==> src/rtl/seq_tx_if.sv <==
// seq_tx_if -- handshake and serial-output bundle for seq_tx.
//
// Signals:
//   start    request to begin a transmission (only looked at while the block is idle)
//   pattern  PAT_W-bit pattern, sent MSB first, captured with start
//   count    number of frames minus one, captured with start
//   x        serial data bit, 0 whenever x_valid is 0
//   x_valid  high on every cycle x carries a frame bit
//   busy     high while bits are being shifted out
//   done     one-cycle pulse after the last bit of the last frame
//
// Modports:
//   master  requester side: drives start/pattern/count, observes the outputs
//   slave   seq_tx side: observes the request, drives the outputs
interface seq_tx_if #(
    parameter int unsigned PAT_W = 4
) ();
    logic             start;
    logic [PAT_W-1:0] pattern;
    logic [3:0]       count;
    logic             x;
    logic             x_valid;
    logic             busy;
    logic             done;

    modport master (
        output start, pattern, count,
        input  x, x_valid, busy, done
    );

    modport slave (
        input  start, pattern, count,
        output x, x_valid, busy, done
    );
endinterface

==> src/rtl/seq_tx.sv <==
// seq_tx -- repeats a PAT_W-bit pattern (count+1) times on a serial output, MSB first.
//
// Ports:
//   clock  single clock, all state changes on its rising edge
//   reset  synchronous, active-high; returns to idle and clears all outputs and counters
//   bus    seq_tx_if.slave: start/pattern/count in, x/x_valid/busy/done out
//
// Behaviour: start is accepted only in idle; the first bit appears the next cycle. Frames
// follow each other with no gaps. After the final bit there is one done cycle, then idle.
// All outputs come straight from flops.
//
// Build option:
//   SEQ_TX_PARITY_EN  when defined, each frame is followed by one even-parity bit (XOR of
//                     the pattern bits), so a frame is PAT_W+1 bits instead of PAT_W.
module seq_tx #(
    parameter int unsigned PAT_W = 4
) (
    input logic   clock,
    input logic   reset,
    seq_tx_if.slave bus
);

`ifdef SEQ_TX_PARITY_EN
    localparam int unsigned FrameLen = PAT_W + 1;
`else
    localparam int unsigned FrameLen = PAT_W;
`endif
    localparam int unsigned IdxW = $clog2(FrameLen);
    localparam logic [IdxW-1:0] LastIdx = IdxW'(FrameLen - 1);

    typedef enum logic [1:0] {
        StIdle,
        StShift,
        StDone
    } state_e;

    state_e           state_q, state_d;
    logic [PAT_W-1:0] pat_q, pat_d;
    logic [3:0]       frame_q, frame_d;   // frames still to send after the current one
    logic [IdxW-1:0]  idx_q, idx_d;       // position of the bit currently on x
    logic             x_q, x_d;
    logic             x_valid_q, x_valid_d;
    logic             busy_q, busy_d;
    logic             done_q, done_d;

    // Bit at position idx of a frame: pattern bits MSB first, then parity if enabled.
    function automatic logic frame_bit(input logic [PAT_W-1:0] pat, input logic [IdxW-1:0] idx);
        logic [PAT_W-1:0] sh;
`ifdef SEQ_TX_PARITY_EN
        if (idx == IdxW'(PAT_W)) begin
            return ^pat;
        end
`endif
        sh = pat << idx;
        return sh[PAT_W-1];
    endfunction

    always_comb begin
        state_d   = state_q;
        pat_d     = pat_q;
        frame_d   = frame_q;
        idx_d     = idx_q;
        x_d       = 1'b0;
        x_valid_d = 1'b0;
        busy_d    = 1'b0;
        done_d    = 1'b0;

        unique case (state_q)
            StIdle: begin
                if (bus.start) begin
                    state_d   = StShift;
                    pat_d     = bus.pattern;
                    frame_d   = bus.count;
                    idx_d     = '0;
                    // Output flops load the first bit now so it is visible next cycle.
                    x_d       = frame_bit(bus.pattern, '0);
                    x_valid_d = 1'b1;
                    busy_d    = 1'b1;
                end
            end
            StShift: begin
                if (idx_q == LastIdx) begin
                    idx_d = '0;
                    if (frame_q == 4'd0) begin
                        state_d = StDone;
                        done_d  = 1'b1;
                    end else begin
                        frame_d   = frame_q - 4'd1;
                        x_d       = frame_bit(pat_q, '0);
                        x_valid_d = 1'b1;
                        busy_d    = 1'b1;
                    end
                end else begin
                    idx_d     = idx_q + IdxW'(1);
                    x_d       = frame_bit(pat_q, idx_q + IdxW'(1));
                    x_valid_d = 1'b1;
                    busy_d    = 1'b1;
                end
            end
            StDone: begin
                state_d = StIdle;
            end
            default: begin
                state_d = StIdle;
            end
        endcase
    end

    always_ff @(posedge clock) begin
        if (reset) begin
            state_q   <= StIdle;
            pat_q     <= '0;
            frame_q   <= '0;
            idx_q     <= '0;
            x_q       <= 1'b0;
            x_valid_q <= 1'b0;
            busy_q    <= 1'b0;
            done_q    <= 1'b0;
        end else begin
            state_q   <= state_d;
            pat_q     <= pat_d;
            frame_q   <= frame_d;
            idx_q     <= idx_d;
            x_q       <= x_d;
            x_valid_q <= x_valid_d;
            busy_q    <= busy_d;
            done_q    <= done_d;
        end
    end

    assign bus.x       = x_q;
    assign bus.x_valid = x_valid_q;
    assign bus.busy    = busy_q;
    assign bus.done    = done_q;

endmodule

==> src/flat_wrapper.sv <==
// flat-port wrapper written by rule: the top's interface ports become plain ports
module seq_tx_flat 
#(
    parameter int unsigned PAT_W = 4
)
  (clock, reset, bus_start, bus_pattern, bus_count, bus_x, bus_x_valid, bus_busy, bus_done);
  seq_tx_if #(.PAT_W(PAT_W)) bus_i ();
  input logic clock;
  input logic reset;
  input wire logic [$bits(bus_i.start)-1:0] bus_start;
  input wire logic [$bits(bus_i.pattern)-1:0] bus_pattern;
  input wire logic [$bits(bus_i.count)-1:0] bus_count;
  output wire logic [$bits(bus_i.x)-1:0] bus_x;
  output wire logic [$bits(bus_i.x_valid)-1:0] bus_x_valid;
  output wire logic [$bits(bus_i.busy)-1:0] bus_busy;
  output wire logic [$bits(bus_i.done)-1:0] bus_done;
  assign bus_i.start = bus_start;
  assign bus_i.pattern = bus_pattern;
  assign bus_i.count = bus_count;
  assign bus_x = bus_i.x;
  assign bus_x_valid = bus_i.x_valid;
  assign bus_busy = bus_i.busy;
  assign bus_done = bus_i.done;
  seq_tx #(.PAT_W(PAT_W)) u_core (.clock(clock), .reset(reset), .bus(bus_i));
endmodule
==> config.mk <==
export PLATFORM = ihp-sg13g2
export DESIGN_NAME = seq_tx_flat
export DESIGN_NICKNAME = d
export VERILOG_FILES = /design/src/rtl/seq_tx_if.sv /design/src/rtl/seq_tx.sv /design/src/flat_wrapper.sv
export SDC_FILE = /design/constraint.sdc
export NUM_CORES = 1
export LEC_CHECK = 0
export BUFFER_PORTS_ARGS = -buffer_cell sg13g2_buf_1
export CELL_PAD_IN_SITES_DETAIL_PLACEMENT = 1
export CELL_PAD_IN_SITES_GLOBAL_PLACEMENT = 1
export CORE_AREA = 18 18 81 84
export CTS_BUF_LIST = sg13g2_buf_8
export CTS_CLUSTER_SIZE = 4
export DETAILED_ROUTE_END_ITERATION = 6
export DIE_AREA = 0 0 99 102
export GPL_TIMING_DRIVEN = 0
export PLACE_DENSITY = 0.71
export SLEW_MARGIN = 20
export SYNTH_ARGS = -nofsm -noshare
export SYNTH_HDL_FRONTEND = slang
export SYNTH_SLANG_ARGS = --single-unit
==> constraint.sdc <==
create_clock -name clock -period 1.9 [get_ports clock]
set_input_delay 0.475 -clock clock [delete_from_list [all_inputs] [get_ports clock]]
set_output_delay 0.475 -clock clock [all_outputs]
set_load 0.05 [all_outputs]
==> results of run 1 <==
[stage by stage]
stage	power, W	utilization [%]	instance area, µm²
floorplan	0.000525	-	1580
global placement	0.000544	41.8	1670
detailed placement	0.000551	42.9	1720
CTS	0.000839	45.9	1840
global route	0.000866	45.9	1840
finish	0.000833	45.9	1840
[worst max-delay path, delay by kind of cell (launching register included)]
| family | cells | cell delay, ns |
|---|---|---|
| AND/OR/NAND/NOR | 2 | 0.43 |
| buffers and inverters | 2 | 0.23 |
| AO/OA/AOI/OAI | 2 | 0.32 |
| flip-flops | 1 | 0.21 |
[flip-flops by register name, indices dropped and copies added, names as in the netlist]
signal              flops
u_core.idx_q            2
u_core.bus.done         1
u_core.pat_q            4
u_core.state_q          2
u_core.bus.x            1
u_core.frame_q          4
u_core.bus.x_valid      1
[cell usage in the layout, fill, tap and decap left out]
cell	count
buf_1	25
nand2_1	17
dfrbpq_1	15
tiehi	15
a21oi_1	10
o21ai_1	7
buf_8	6
nor2b_1	6
nand2b_1	4
a221oi_1	4
a21o_1	3
inv_1	3
nor4_1	2
nand3_1	2
a22oi_1	2
or4_2	1
nor2_1	1
nor2b_2	1
and2_1	1
and4_1	1
nand4_1	1
nor3_1	1
or3_1	1
mux2_1	1
or2_1	1
nand3b_1	1
[layout make-up]
type	instances	area [µm²]	share of cell area, %
plain buffers	7	67.1	3.65
clock buffers	5	118	6.40
clock inverters	1	5.44	0.296
inverters	2	10.9	0.591
multi-input cells	68	659	35.8
flip-flops and latches	15	735	39.9
tie cells	15	109	5.91
repair buffers	19	138	7.49
[kinds of logic (layout without fill, tap and decap cells)]
kind of cell,count (synthesis),in the layout,synth area share (%)
flops,15,15,49.7
mux,1,1,1.23
compound gates,26,26,18.4
buf+inv,9,34,5.28
other cells,1,15,0.491
simple gates,41,41,24.9
[synthesized netlist by cell type (all sizes together)]
master and instances:
nand2 17, dfrbpq 15, a21oi 10, buf 7
nor2b 7, o21ai 7, a221oi 4, nand2b 4
a21o 3, a22oi 2, inv 2, nand3 2
nor4 2, and2 1, and4 1, mux2 1
nand3b 1, nand4 1, nor2 1, nor3 1
or2 1, or3 1, or4 1, tiehi 1
[power breakdown]
part	total [W]	internal, W	switching [W]
Combinational	0.0000875	0.0000368	0.0000506
Sequential	0.000461	0.000451	0.00000996
Clock	0.000284	0.000195	0.0000896
Total	0.000833	0.000683	0.000150
[metal layers]
| layer | up-vias | global-route usage, % | part of all wire [%] |
|---|---|---|---|
| Metal3 | 14 | 7.25 | 42 |
| Metal5 | - | 0 | 0 |
| Metal2 | 322 | 11.8 | 56 |
| Metal4 | 0 | 0 | 1.7 |
| Metal1 | 400 | - | - |
[worst min path at each step]
stage / start / to / slack, ns / cells after the start
2_1_floorplan: u_core.pat_q[2] / u_core.pat_q[2] / 0.28 / 2
3_3_place_gp: u_core.pat_q[3] / u_core.pat_q[3] / 0.29 / 2
3_5_place_dp: u_core.pat_q[3] / u_core.pat_q[3] / 0.30 / 2
4_1_cts: u_core.pat_q[3] / u_core.pat_q[3] / 0.31 / 2
5_1_grt: u_core.pat_q[1] / u_core.pat_q[1] / 0.32 / 2
6_report: u_core.pat_q[2] / u_core.pat_q[2] / 0.30 / 2
==> flow_metrics.tcl, run 1 <==
set metrics [dict create \
    fin_tns_setup_ns 0 \
    nets 144 \
    finalSetupViolCount 0 \
    first_pass_iters 4 \
    antenna_found_initial 0 \
    cp_cell_sequence "nor2b_2 -> buf_8 -> buf_1 -> nand4_1 -> a221oi_1 -> a21o_1" \
    final.setup_skew_ns 0.00143 \
    syn_area_um2 1480 \
    start_util_pct 36.9 \
    rr_worst_depth 6 \
    seq_area_frac_synth_pct 49.7 \
    rows 17 \
    grt_start_max_net_pins 9 \
    cp_slowest_cell "nand4_1" \
    hold_viol_final 0 \
    grt_pass1_wl_um 4900 \
    vdd.ir_drop.worst_mv 2.54 \
    outcome "finished, final reports clean" \
    dr_total_vias 736 \
    r2r-end "u_core.frame_q[3]" \
    holdWs_ns 0.302 \
    drc 0 \
    rsz0062_at_grt "false" \
    dpl.hpwl_um 2340 \
    postRouteAntennaNets 0 \
    core-area_um2 4010 \
    postCtsHoldBufs 0 \
    wl_metal4_um 51 \
    wl_per_cell_um 22.6 \
    grt_usage_pct 4.65 \
    r2r-start "u_core.state_q[0]" \
    htree_levels 2 \
    path_class "reg2reg" \
    yosysTopAreaCellShare_pct 49.7 \
    cts_buffers 5 \
    clkTransAtPathRegs_ns 0.02 \
    synth_largest_area_cell "dfrbpq_1" \
    dr_wl_metal3_um 1260 \
    grt_pass1_vias 829 \
    tightest_slew_ns 0.271 \
    die_h_um 102 \
    start_kind "register" \
    wl_um 2980 \
    fill_cells 294 \
    r2r_setup_slack_ns 0.58 \
    maxCapViolCount 0 \
    cp-end-kind "register" \
    die_area_um2 10100 \
    power_density_nw_per_um2 452 \
    drv_slew 0 \
    critPathCapture "u_core.frame_q[3]" \
    layout.cells.non_filler 132 \
    clock_latency_ns 0.14 \
    cpPeakStageDelay_ns 0.29 \
    grt.overflow.total 0 \
    postCtsSetupRepairBufs 0 \
    antenna_cells 0 \
    cts_resized 0 \
    cts-root-buf "buf_8" \
    ys_seq_elements 15 \
    worstPathMaxFanout 8 \
    yosysUniqueCellTypes 26 \
    fin_crit_ns 1.32 \
    fin_ws_ns 0.583 \
    drt_iter0_markers 42 \
    drive_gt1_share_pct 6.06 \
    cts_num_sinks 15 \
    metal2_length_um 1670 \
    post-route-period-util_pct 69.3 \
    synth.avg_cell_area_um2 15.9 \
    n_tap_cell 0 \
    dp.cells 126 \
    critPathRequiredTime_ns 1.92 \
    synth_area_leaders "dfrbpq_1 50%, nand2_1 8.3%, a21oi_1 6.1%" \
    cts_tree "done" \
    relSlewSlack_pct 89.2 \
    crit_start "u_core.state_q[0]" \
    leakage_nw 130 \
    vias_per_cell 5.58 \
    pre_cts_slack_ns 0.589 \
    cts.path.max_buffers 2 \
    drv_fanout 0 \
    io_buffers 13 \
    yosys_warnings 1 \
    hold_class "reg2reg" \
    synthCells 93 \
    area_delta_synth_final_pct 24.5 \
    die_x_um 99 \
    critPathArrivalTime_ns 1.34 \
    ios 15 \
    max_freq_mhz 760 \
    gp_congestion 0.473 \
]
Note: power is estimated with default switching activity, not from simulation.
==> run 2: changes to the inputs <==
--- a/config.mk
+++ b/config.mk
@@ -5,6 +5,7 @@
 export SDC_FILE = /design/constraint.sdc
 export NUM_CORES = 1
 export LEC_CHECK = 0
+export ABC_AREA = 1
 export BUFFER_PORTS_ARGS = -buffer_cell sg13g2_buf_1
 export CELL_PAD_IN_SITES_DETAIL_PLACEMENT = 1
 export CELL_PAD_IN_SITES_GLOBAL_PLACEMENT = 1
@@ -14,7 +15,7 @@
 export DETAILED_ROUTE_END_ITERATION = 6
 export DIE_AREA = 0 0 99 102
 export GPL_TIMING_DRIVEN = 0
-export PLACE_DENSITY = 0.71
+export PLACE_DENSITY = 0.73
 export SLEW_MARGIN = 20
 export SYNTH_ARGS = -nofsm -noshare
 export SYNTH_HDL_FRONTEND = slang
==> constraint.sdc (replaced) <==
create_clock -name clock -period 1.1 [get_ports clock]
set_input_delay 0.275 -clock clock [delete_from_list [all_inputs] [get_ports clock]]
set_output_delay 0.275 -clock clock [all_outputs]
set_load 0.05 [all_outputs]
==> flow_metrics.tcl, run 2 <==
set metrics [dict create \
    grt_use_metal2_pct 10.3 \
    gp_congestion 0.455 \
    rr_worst_depth 7 \
    htree_levels 2 \
    hold_viol_final 0 \
    metal4_usage_pct 0 \
    postCtsHoldBufs 0 \
    cts_num_sinks 15 \
    die_area_um2 10100 \
    area_delta_synth_final_pct 27.1 \
    tightest_slew_ns 0.253 \
    yosys_warnings 1 \
    worstPathMaxFanout 5 \
    clkTransAtPathRegs_ns 0.02 \
    drive_gt1_share_pct 9.22 \
    vias_per_cell 4.83 \
    cts.path.max_buffers 2 \
    finalSetupViolCount 0 \
    path_class "reg2reg" \
    core-area_um2 4010 \
    grt_pass1_wl_um 4120 \
    synth-compound-area-share_pct 12.0 \
    busiest_layer "Metal2" \
    holdWs_ns 0.300 \
    critPathRequiredTime_ns 1.11 \
    drv_fanout 0 \
    synth_xor_area_share_pct 2.03 \
    final_common_cell "buf_1" \
    fin_crit_ns 1.00 \
    yosysTopAreaCellShare_pct 51.3 \
    relSlewSlack_pct 89.9 \
    start_util_pct 35.7 \
    antenna_found_initial 0 \
    hold_class "in2reg" \
    first_pass_iters 4 \
    ios 15 \
    pre_cts_slack_ns -0.0149 \
    synth_largest_area_cell "dfrbpq_1" \
    maxCapViolCount 0 \
    cp_slowest_cell "dfrbpq_1" \
    io_buffers 14 \
    mostFrequentLayoutCells "21 x buf_1, 16 x inv_1, 15 x nand2_1, 15 x dfrbpq_1, 15 x tiehi" \
    cts_tree "done" \
    grt_util_metal3_pct 5.76 \
    power_density_nw_per_um2 822 \
    grt_pass1_vias 694 \
    synthCells 100 \
    antenna_cells 0 \
    holdPathStages 3 \
    grt_usage_pct 3.91 \
    final_cell_area_um2 1820 \
    critPathArrivalTime_ns 1.02 \
    synth-simple-area-share_pct 26.7 \
    final.setup_skew_ns 0.00186 \
    yosysUniqueCellTypes 20 \
    clock_latency_ns 0.14 \
    rows 17 \
    max_freq_mhz 996 \
    cts_buffers 5 \
    drv_slew 0 \
    synth_comb_area_leader "simple AND/OR/NAND/NOR gates" \
    wl_per_cell_um 18.6 \
    cts-root-buf "buf_8" \
    post-route-period-util_pct 91.3 \
    syn_area_um2 1430 \
    synth_common_cells "16 x nand2_1, 15 x dfrbpq_1, 15 x inv_1" \
    drc 0 \
    grt_start_max_net_pins 9 \
    leakage_nw 128 \
    yosys.cell_count.top_type "nand2_1" \
    wl_um 2630 \
    cp_cell_sequence "nand2_1 -> inv_1 -> nand3_1 -> buf_1 -> nand3_1 -> nand2_1 -> nor2b_1" \
    synth.avg_cell_area_um2 14.3 \
    synthMuxAreaShare_pct 0 \
    ys_seq_elements 15 \
    synthFlopType "dfrbpq_1" \
    n_tap_cell 0 \
    placed_area_um2 1650 \
    vdd.ir_drop.worst_mv 6.98 \
    fin_ws_ns 0.0960 \
    drt_iter0_markers 40 \
    die_x_um 99 \
    seq_area_frac_synth_pct 51.3 \
    r2r_setup_slack_ns 0.1 \
    nets 153 \
    start_kind "register" \
    postRouteAntennaNets 0 \
    reg_top3 "u_core.frame_q (4), u_core.pat_q (4)" \
    dpl.hpwl_um 2020 \
    outcome "finished, final reports clean" \
    cpPeakStageDelay_ns 0.22 \
    synth_area_leaders "dfrbpq_1 51%, nand2_1 8.1%, a21oi_1 7.6%" \
    die_h_um 102 \
    dr_total_vias 681 \
    cp-end-kind "register" \
    grt.overflow.total 0 \
]
run 2: cell count changes after synthesis, moves of 3 or more:
cell | previous run | this run
nor2_1 | 1 | 7
a21o_1 | 3 | 0
nand2b_1 | 4 | 1
nand3_1 | 2 | 7
a221oi_1 | 4 | 0
buf_1 | 6 | 1
inv_1 | 2 | 15
run 2: path summary, 6_finish.rpt:
kind	endpoint	startpoint
worst min register to register	u_core.pat_q[0]	u_core.pat_q[0]
worst max register to register	u_core.frame_q[1]	u_core.idx_q[0]
worst max-delay path	u_core.frame_q[1]	u_core.idx_q[0]
worst min-delay path	u_core.pat_q[1]	bus_pattern[1]
run 2: kinds of logic (layout without fill, tap and decap cells):
group / count (synthesis) / after routing
buffers and inverters: 18 / 45
and+or+nand+nor: 45 / 45
DFF: 15 / 15
AOI/OAI and AO/OA: 19 / 19
other: 1 / 15
xor gates and xnor gates: 2 / 2
run 2: timing repair:
action,in CTS,in global routing
pin swaps,0,1
gates resized for setup,1,2
setup endpoints to repair,1,2
setup buffers,0,5
run 2: per-stage QoR:
step                util (%)  total power (W)  TNS, ns  cells
floorplan                  -         0.000950        0    114
global placement        40.8         0.000990        0    128
detailed placement      41.1         0.000999  -0.0149    130
CTS                     44.3          0.00150        0    136
global route            45.4          0.00156  -0.0357    141
finish                  45.4          0.00150        0    141
run 2: where the power goes:
group	switching, W	internal (W)
Clock	0.000153	0.000336
Combinational	0.000121	0.0000715
Sequential	0.0000181	0.000796
run 2: metal layers:
layer | vias up | part of all wire (%) | wire, µm
Metal1 | 397 | - | -
Metal2 | 282 | 59 | 1560
Metal3 | 2 | 40 | 1050
Metal5 | - | 0 | 0
Metal4 | 0 | 0.72 | 19
run 2: area by class of cell:
type                       instances  area [µm²]
inverter                          16        88.9
clock inverter                     1        5.44
buffer                             2        16.3
tie                               15         109
fill                             314        2190
sequential                        15         735
multi-input combinational         66         588
timing repair buffer              21         160
clock buffer                       5         118
run 2: critical path: cells and delay by family (launching register included):
kind / cells / cell delay (ns)
buffers and inverters: 2 / 0.19
and+or+nand+nor: 5 / 0.47
DFF: 1 / 0.22
==> run 3: changes to the inputs <==
--- a/config.mk
+++ b/config.mk
@@ -15,7 +15,9 @@
 export DETAILED_ROUTE_END_ITERATION = 6
 export DIE_AREA = 0 0 99 102
 export GPL_TIMING_DRIVEN = 0
+export HOLD_SLACK_MARGIN = 0.08
 export PLACE_DENSITY = 0.73
+export REMOVE_ABC_BUFFERS = 1
 export SLEW_MARGIN = 20
 export SYNTH_ARGS = -nofsm -noshare
 export SYNTH_HDL_FRONTEND = slang
==> constraint.sdc (replaced) <==
create_clock -name clock -period 1.1 [get_ports clock]
set_input_delay 0.22 -clock clock [delete_from_list [all_inputs] [get_ports clock]]
set_output_delay 0.22 -clock clock [all_outputs]
set_load 0.05 [all_outputs]
==> flow_metrics.tcl, run 3 (synthesis results as in run 2) <==
set metrics [dict create \
    leakage_nw 133 \
    ios 15 \
    drv_slew 0 \
    critPathRequiredTime_ns 1.11 \
    tightest_slew_ns 0.260 \
    antenna_cells 0 \
    die_area_um2 10100 \
    final_util_pct 44.5 \
    dpl.hpwl_um 2060 \
    cts_num_sinks 15 \
    clkTransAtPathRegs_ns 0.02 \
    first_pass_iters 4 \
    outcome "finished, final reports clean" \
    fin_tns_setup_ns 0 \
    grt.overflow.total 0 \
    rows 17 \
    relSlewSlack_pct 89.6 \
    htree_levels 2 \
    seqPwrFrac_pct 54.7 \
    hold_viol_final 0 \
    cp_slowest_cell "dfrbpq_1" \
    vias_per_cell 5.12 \
    path_class "reg2reg" \
    hold_class "in2reg" \
    combPwrFrac_pct 12.2 \
    dp.cells 129 \
    wl_um 2620 \
    nets 148 \
    die_x_um 99 \
    dr_total_vias 696 \
    cpMostUsedCell "nand3_1" \
    placed_area_um2 1640 \
    grt_pass1_vias 719 \
    drc 0 \
    layout.cells.non_filler 136 \
    cpPeakStageDelay_ns 0.21 \
    core-area_um2 4010 \
    fill_cells 299 \
    cts.path.max_buffers 2 \
    die_h_um 102 \
    drt_iter0_markers 36 \
    power.switching_w 0.000291 \
    maxCapViolCount 0 \
    cp-end-kind "register" \
    holdWs_ns 0.246 \
    p_sw_share_pct 19.6 \
    fin_crit_ns 1.00 \
    power.internal_w 0.00120 \
    drv_fanout 0 \
    post-route-period-util_pct 90.9 \
    area_delta_synth_final_pct 24.7 \
    start_util_pct 35.7 \
    clock_latency_ns 0.14 \
    reg_top3 "u_core.frame_q (4), u_core.pat_q (4)" \
    grt_usage_pct 4.06 \
    max_freq_mhz 1000 \
    wl_per_cell_um 19.3 \
    p_clk_share_pct 33.1 \
    critPathArrivalTime_ns 1.01 \
    final.setup_skew_ns 0.00211 \
    rsz0062_at_grt "false" \
    mostFrequentLayoutCells "16 x inv_1, 16 x nand2_1, 16 x buf_1" \
    drive_gt1_share_pct 8.82 \
    cts_buffers 5 \
    gp_congestion 0.454 \
    vdd.ir_drop.worst_mv 13.0 \
    antenna_found_initial 0 \
    power_density_nw_per_um2 834 \
    grt_pass1_wl_um 4360 \
    n_tap_cell 0 \
    cp_cell_sequence "nor2_2 -> nand3_1 -> nand3_1 -> buf_4 -> nand2_2 -> nand2_1 -> nor2b_1" \
    cts_tree "done" \
    worstPathMaxFanout 6 \
    io_buffers 14 \
    postRouteAntennaNets 0 \
    start_kind "register" \
    finalSetupViolCount 0 \
    final_cell_area_um2 1790 \
    cts-root-buf "buf_8" \
    grt_start_max_net_pins 9 \
]
[run 3: metal layers]
| layer | global-route usage [%] | wire length [µm] |
|---|---|---|
| Metal2 | 11.1 | 1560 |
| Metal4 | 0 | 45 |
| Metal3 | 5.69 | 1010 |
| Metal5 | 0 | 0 |
[run 3: cell type report]
| cell class | instances | area [µm²] | share of cell area, % |
|---|---|---|---|
| inverter | 16 | 88.9 | 4.98 |
| timing repair buffer | 18 | 145 | 8.13 |
| clock inverter | 1 | 5.44 | 0.305 |
| clock buffer | 5 | 118 | 6.61 |
| multi-input combinational | 66 | 584 | 32.7 |
| tie | 15 | 109 | 6.10 |
| sequential | 15 | 735 | 41.2 |
[run 3: path summary, 6_finish.rpt]
check                                        from  slack (ns)           endpoint  depth (start not counted)
worst min register to register    u_core.pat_q[0]        0.31    u_core.pat_q[0]                          2
worst max-delay path            u_core.frame_q[0]         0.1  u_core.frame_q[0]                          7
worst min-delay path               bus_pattern[2]        0.25    u_core.pat_q[2]                          3
worst max register to register  u_core.frame_q[0]         0.1  u_core.frame_q[0]                          7
[run 3: metrics by stage]
stage | power [W] | setup WS, ns
floorplan | 0.000945 | 0.173
global placement | 0.000985 | -0.0511
detailed placement | 0.000997 | -0.105
CTS | 0.00149 | 0.0243
global route | 0.00155 | 0.000836
finish | 0.00149 | 0.0997
[run 3: worst max-delay path, delay by kind of cell, from the launching register on]
kind	cells	cell delay [ns]
simple gates	6	0.55
flops	1	0.21
buf+inv	1	0.12
[run 3: power groups by stage]
stage               Clock [W]  Combinational (W)  Sequential, W
floorplan                   0           0.000110       0.000835
finish               0.000493           0.000181       0.000815
detailed placement          0           0.000177       0.000820
global placement            0           0.000166       0.000819
CTS                  0.000502           0.000178       0.000815
global route         0.000526           0.000206       0.000818
[run 3: what timing repair did]
| item | CTS | global route |
|---|---|---|
| endpoints found under the setup margin | 5 | 5 |
| setup buffers | 1 | 0 |
| pin swaps | 1 | 0 |
| gates resized for setup | 0 | 2 |
| hold buffers | 0 | 0 |
